### config.mk
export PLATFORM = asap7
export DESIGN_NAME = reward_update_engine
export DESIGN_NICKNAME = d
export VERILOG_FILES = /design/src/rtl/reward_pkg.sv /design/src/rtl/reward_sat_add.sv /design/src/rtl/reward_update_engine.sv
export SDC_FILE = /design/constraint.sdc
export NUM_CORES = 1
export LEC_CHECK = 0
export ABC_AREA = 1
export BUFFER_PORTS_ARGS = -buffer_cell BUFx2_ASAP7_75t_R
export CAP_MARGIN = 20
export CORE_MARGIN = 0.75
export CORE_UTILIZATION = 57
export CORNER = BC
export CTS_CLUSTER_DIAMETER = 20
export DETAILED_ROUTE_END_ITERATION = 7
export PLACE_DENSITY_LB_ADDON = 0.15
export SYNTH_ARGS = -nofsm -noshare
export SYNTH_HDL_FRONTEND = slang
export SYNTH_SLANG_ARGS = --single-unit
### constraint.sdc
# times in ps, capacitances in fF
create_clock -name clock -period 280 [get_ports clock]
set_clock_uncertainty 10 [all_clocks]
set_input_delay 28 -clock clock [delete_from_list [all_inputs] [get_ports clock]]
set_output_delay 28 -clock clock [all_outputs]
set_load 10 [all_outputs]
### src/rtl/reward_pkg.sv
// Shared types and helpers for the reward update engine: FSM states, record
// field offsets and the signed saturating/wrapping add.
package reward_pkg;

  typedef enum logic [2:0] {
    StIdle,
    StWNode,
    StWClus,
    StRdQ,
    StWait,
    StWQ,
    StDone
  } state_e;

  localparam int unsigned NODE_OFS = 0;
  localparam int unsigned CLUS_OFS = 1;

  // Operands arrive sign-extended; the caller truncates the result to its width.
  function automatic logic signed [63:0] add_sat_wrap(input logic signed [63:0] a,
                                                      input logic signed [63:0] b,
                                                      input int unsigned        width,
                                                      input bit                 saturate);
    logic signed [63:0] sum;
    logic signed [63:0] max_v;
    logic signed [63:0] min_v;
    sum   = a + b;
    max_v = (64'sd1 <<< (width - 1)) - 64'sd1;
    min_v = -(64'sd1 <<< (width - 1));
    if (saturate && (sum > max_v)) return max_v;
    if (saturate && (sum < min_v)) return min_v;
    return sum;
  endfunction

endpackage

### src/rtl/reward_sat_add.sv
// Signed DW-bit adder for the Q-value update. Saturates when REWARD_SATURATE_EN
// is defined, otherwise wraps modulo 2^DW.
module reward_sat_add #(
  parameter int unsigned DW = 16
) (
  input  logic [DW-1:0] a_i,
  input  logic [DW-1:0] b_i,
  output logic [DW-1:0] sum_o
);
  import reward_pkg::*;

`ifdef REWARD_SATURATE_EN
  localparam bit Saturate = 1'b1;
`else
  localparam bit Saturate = 1'b0;
`endif

  logic signed [63:0] a_ext;
  logic signed [63:0] b_ext;

  always_comb begin
    a_ext = 64'(signed'(a_i));
    b_ext = 64'(signed'(b_i));
    sum_o = DW'(add_sat_wrap(a_ext, b_ext, DW, Saturate));
  end

endmodule

### src/rtl/reward_update_engine.sv
// Writes a node record into the next-hop table and read-modify-writes the chosen Q-value
// over a single-port memory. Optional feature macro: REWARD_SATURATE_EN (see reward_sat_add).
module reward_update_engine #(
  parameter int unsigned AW         = 11,
  parameter int unsigned DW         = 16,
  parameter int unsigned REC_BASE   = 'h100,
  parameter int unsigned REC_STRIDE = 2,
  parameter int unsigned QTAB_BASE  = 'h400,
  parameter int unsigned RD_LAT     = 2
) (
  input  logic          clock,
  input  logic          nrst,
  input  logic          en,
  input  logic          start,
  input  logic [DW-1:0] MY_NODE_ID,
  input  logic [DW-1:0] MY_CLUSTER_ID,
  input  logic [DW-1:0] action,
  input  logic [DW-1:0] besthop,
  input  logic [DW-1:0] reward,
  input  logic [DW-1:0] data_in,
  output logic [AW-1:0] address,
  output logic [DW-1:0] data_out,
  output logic          rd_en,
  output logic          wr_en,
  output logic          busy,
  output logic          done
);
  import reward_pkg::*;

  localparam int unsigned CntW = $clog2(RD_LAT + 1);

  state_e          state_q, state_d;
  logic [CntW-1:0] cnt_q, cnt_d;
  logic [DW-1:0]   action_q, action_d;
  logic [DW-1:0]   besthop_q, besthop_d;
  logic [DW-1:0]   reward_q, reward_d;
  logic [DW-1:0]   clus_q, clus_d;
  logic [AW-1:0]   address_q, address_d;
  logic [DW-1:0]   data_out_q, data_out_d;
  logic            rd_en_q, rd_en_d;
  logic            wr_en_q, wr_en_d;
  logic            busy_q, busy_d;
  logic            done_q, done_d;
  logic [DW-1:0]   q_sum;

  // AW-bit arithmetic gives the required modulo-2^AW wrap directly.
  function automatic logic [AW-1:0] rec_addr(input logic [DW-1:0] hop);
    return AW'(REC_BASE) + AW'(hop) * AW'(REC_STRIDE);
  endfunction

  function automatic logic [AW-1:0] qtab_addr(input logic [DW-1:0] act);
    return AW'(QTAB_BASE) + AW'(act);
  endfunction

  reward_sat_add #(
    .DW(DW)
  ) u_sat_add (
    .a_i  (data_in),
    .b_i  (reward_q),
    .sum_o(q_sum)
  );

  always_comb begin
    state_d    = state_q;
    cnt_d      = cnt_q;
    action_d   = action_q;
    besthop_d  = besthop_q;
    reward_d   = reward_q;
    clus_d     = clus_q;
    address_d  = address_q;
    data_out_d = data_out_q;
    rd_en_d    = 1'b0;
    wr_en_d    = 1'b0;
    done_d     = 1'b0;

    unique case (state_q)
      StIdle: begin
        if (start && en) begin
          action_d   = action;
          besthop_d  = besthop;
          reward_d   = reward;
          clus_d     = MY_CLUSTER_ID;
          state_d    = StWNode;
          wr_en_d    = 1'b1;
          address_d  = rec_addr(besthop) + AW'(NODE_OFS);
          data_out_d = MY_NODE_ID;
        end
      end
      StWNode: begin
        state_d    = StWClus;
        wr_en_d    = 1'b1;
        address_d  = rec_addr(besthop_q) + AW'(CLUS_OFS);
        data_out_d = clus_q;
      end
      StWClus: begin
        state_d   = StRdQ;
        rd_en_d   = 1'b1;
        address_d = qtab_addr(action_q);
      end
      StRdQ: begin
        state_d = StWait;
        cnt_d   = CntW'(RD_LAT - 1);
      end
      StWait: begin
        // Read data is valid in the last WAIT cycle; fold it straight into the write word.
        if (cnt_q == '0) begin
          state_d    = StWQ;
          wr_en_d    = 1'b1;
          data_out_d = q_sum;
        end else begin
          cnt_d = cnt_q - 1'b1;
        end
      end
      StWQ: begin
        state_d = StDone;
        done_d  = 1'b1;
      end
      StDone: begin
        state_d = StIdle;
      end
      default: begin
        state_d = StIdle;
      end
    endcase

    if ((state_q != StIdle) && !en) begin
      state_d    = StIdle;
      cnt_d      = cnt_q;
      address_d  = address_q;
      data_out_d = data_out_q;
      rd_en_d    = 1'b0;
      wr_en_d    = 1'b0;
      done_d     = 1'b0;
    end

    busy_d = (state_d != StIdle);
  end

  always_ff @(posedge clock or negedge nrst) begin
    if (!nrst) begin
      state_q    <= StIdle;
      cnt_q      <= '0;
      action_q   <= '0;
      besthop_q  <= '0;
      reward_q   <= '0;
      clus_q     <= '0;
      address_q  <= '0;
      data_out_q <= '0;
      rd_en_q    <= 1'b0;
      wr_en_q    <= 1'b0;
      busy_q     <= 1'b0;
      done_q     <= 1'b0;
    end else begin
      state_q    <= state_d;
      cnt_q      <= cnt_d;
      action_q   <= action_d;
      besthop_q  <= besthop_d;
      reward_q   <= reward_d;
      clus_q     <= clus_d;
      address_q  <= address_d;
      data_out_q <= data_out_d;
      rd_en_q    <= rd_en_d;
      wr_en_q    <= wr_en_d;
      busy_q     <= busy_d;
      done_q     <= done_d;
    end
  end

  assign address  = address_q;
  assign data_out = data_out_q;
  assign rd_en    = rd_en_q;
  assign wr_en    = wr_en_q;
  assign busy     = busy_q;
  assign done     = done_q;

endmodule

==> results.ini <==
[sta]
hold_viol=0
relSlewSlack_pct=65.2
rsz0062_at_grt=false
hold_slack_ps=0.967
fmax_mhz=3940
slew_violations=0
fin_crit_sh_pct=90.7
worst_pin_slew_ps=111
min_period_ps=254
setup_tns_ps=0
setup_violations=0

[placed_design]
dp_hpwl_um=1330
gp_congestion=0.546
dp_cells=927
port_buffers=119

[setup_path]
cp.arrival_ps=278
crit_path_end_kind=register
cp-start-kind=register
crit_path_max_fanout=29
critPathRequiredTime_ps=304
crit_type=reg -> reg

[layout]
layout.nets=1057
drive_gt1_share_pct=34.3
n_antenna_cell=0
areaGrowthSynthToFinish_pct=27.2
instances_no_fill=1048

[yosys]
synthArstFlopShare_pct=100
synth_ff_type=DFFASRHQNx1
synth-seq-cells=89
yosysWarnings=1
ys_seq_area_share_pct=40.0
synth.most_common_cell=INVx1
synth_common_cells=INVx1 (111), DFFASRHQNx1 (89), AO21x1 (75)
yosysTopAreaCellShare_pct=40.0
synth_area_leaders=DFFASRHQNx1 (40%), AO21x1 (7.8%), AOI21x1 (6.8%), NOR2x1 (6.4%), INVx1 (5.8%)
yosysUniqueCellTypes=35
yosys.area.top_type=DFFASRHQNx1
postSynthAreaPerCell_um2=0.130
synthCells=649
syn_area_um2=84.3

[power_and_ir_drop]
p_leak_nw=52.8
irDropWorstVdd_mv=7.30
p_per_area_nw_per_um2=29800

[cts]
cts_tree=built
cts_buffer_depth=2
clk_pin_slew_ps=20
htree_levels=3
numCtsBuffers=9
clk_latency_ps=49
cts-root-buf=BUFx4
clock_sinks=89
cts-hold-fix-buffers=91
cts_setup_buffers=0
cts_resized=0

[global_route]
grt_start_max_net_pins=44
grt_use_total_pct=12.5
grt_first_pass_wirelength_um=2960
first_global_vias=6450
grt_overflow=0

[detailed_routing]
drt_iter0_markers=161
avgRoutedWirePerCell_um=1.78
avgViaCountPerCell=6.53
m3WireLength_um=914
dr.pass1.iters=4
postRouteWirelength_um=1870
drc=0
ant_nets=0
wl_m4_um=231
via_count=6841
m2Wirelength_um=661

[die]
die_h_um=13.7
fp.dieW_um=13.7
pin_count=131
rows=44
initial_core_util_pct=58.4
core_area_um2=144
die-area_um2=187

[hold_path]
hold_path.class=in -> reg

[run]
cap_violations=0

[outcome]
status=finished clean

-- final timing paths --
path / start / to / slack (ps) / depth (start not counted)
max: state_q[1] / data_out[10] / 26 / 8
min: action[10] / action_q[10] / 1 / 4
max reg2reg: state_q[1] / data_out[10] / 26 / 8
min reg2reg: data_out[5] / data_out[5] / 30 / 1
max in group asynchronous: nrst / clus_q[10] / 183 / 4
min in group asynchronous: nrst / data_out[8] / 5 / 3
-- state kept, by name (all words and copies together), names as in the netlist --
register	cells
clus_q	16
data_out	16
reward_q	16
action_q	11
address	11
besthop_q	10
state_q	3
cnt_q	2
busy	1
done	1
rd_en	1
wr_en	1
-- stage by stage --
| stage | util [%] | cell area, µm² | power (mW) | setup slack, ps |
|---|---|---|---|---|
| final | 74.3 | 107 | 3.20 | 26.0 |
| after global routing | 74.3 | 107 | 3.30 | 16.2 |
| after CTS | 73.5 | 106 | 3.19 | 31.2 |
| after detailed placement | 67.8 | 97.9 | 2.89 | 34.5 |
| after global placement | 67.8 | 97.9 | 2.86 | 39.0 |
| after floorplan | - | 88.1 | 2.65 | 56.3 |
-- cell usage in the layout, fill, tap and decap left out --
cell | synthesis | layout
AND2x2 | 30 | 30
AND2x4 | 1 | 1
AND3x1 | 51 | 51
AND3x4 | 1 | 1
AO21x1 | 75 | 75
AO21x2 | 1 | 1
AO221x1 | 6 | 6
AO22x1 | 1 | 1
AO32x1 | 16 | 16
AOI211x1 | 2 | 2
AOI21x1 | 49 | 49
AOI221x1 | 1 | 1
AOI22x1 | 6 | 6
BUFx2 | 19 | 227
BUFx3 | 5 | 9
BUFx4 | 0 | 9
BUFx6f | 3 | 2
BUFx8 | 0 | 2
DFFASRHQNx1 | 89 | 89
FAx1 | 1 | 1
INVx1 | 111 | 111
INVx2 | 4 | 4
INVx3 | 0 | 1
INVx4 | 0 | 1
NAND2x1 | 42 | 42
NAND2x2 | 1 | 1
NAND3x1 | 1 | 1
NOR2x1 | 62 | 62
NOR2x2 | 1 | 1
NOR3x1 | 3 | 3
OA21x2 | 7 | 7
OAI21x1 | 23 | 23
OAI22x1 | 2 | 2
OR2x2 | 5 | 5
OR3x1 | 1 | 1
TIEHIx1 | 1 | 89
XNOR2x2 | 15 | 15
XOR2x2 | 12 | 12
-- layout make-up --
type | count | area (µm²)
fill | 738 | 37.1
tap | 88 | 2.57
clock inverter | 2 | 0.160
inverter | 115 | 5.09
clock buffer | 13 | 1.41
timing repair buffer | 236 | 17.5
multi-input combinational | 416 | 42.9
sequential | 89 | 33.7
tie | 89 | 3.89
-- critical path: stages, from the launching register on --
cell and delay (ps):
DFFASRHQNx1 61, AND3x1 31, AND2x4 30, NOR2x2 17, NAND2x1 11, NAND2x1 9
BUFx6f 24, AND2x2 24, AOI21x1 9
-- power by group --
group	leakage [nW]	switching, mW	internal (mW)
sequential	10.2	0.138	0.795
clock	1.19	0.159	0.122
combinational	41.4	1.22	0.762
-- cell families (layout without fill, tap and decap cells) --
logic type	count (synthesis)	in the layout	synth area share, %
buf+inv	143	366	9.03
other cells	1	89	0.0519
simple gates	199	199	21.3
compound gates	189	189	24.2
fa+ha+maj	1	1	0.242
flops	89	89	40.0
xor+xnor	27	27	5.14
-- routing by layer --
| metal | GRT usage [%] | up-vias | share of wire [%] |
|---|---|---|---|
| M5 | 3.50 | 0 | 3.2 |
| M6 | 0 | 0 | 0 |
| M7 | 0 | - | 0 |
| M2 | 29.2 | 3645 | 35 |
| M4 | 2.58 | 69 | 12 |
| M1 | - | 2631 | - |
| M3 | 25.8 | 496 | 49 |
Power figures use the tool's default switching activity.
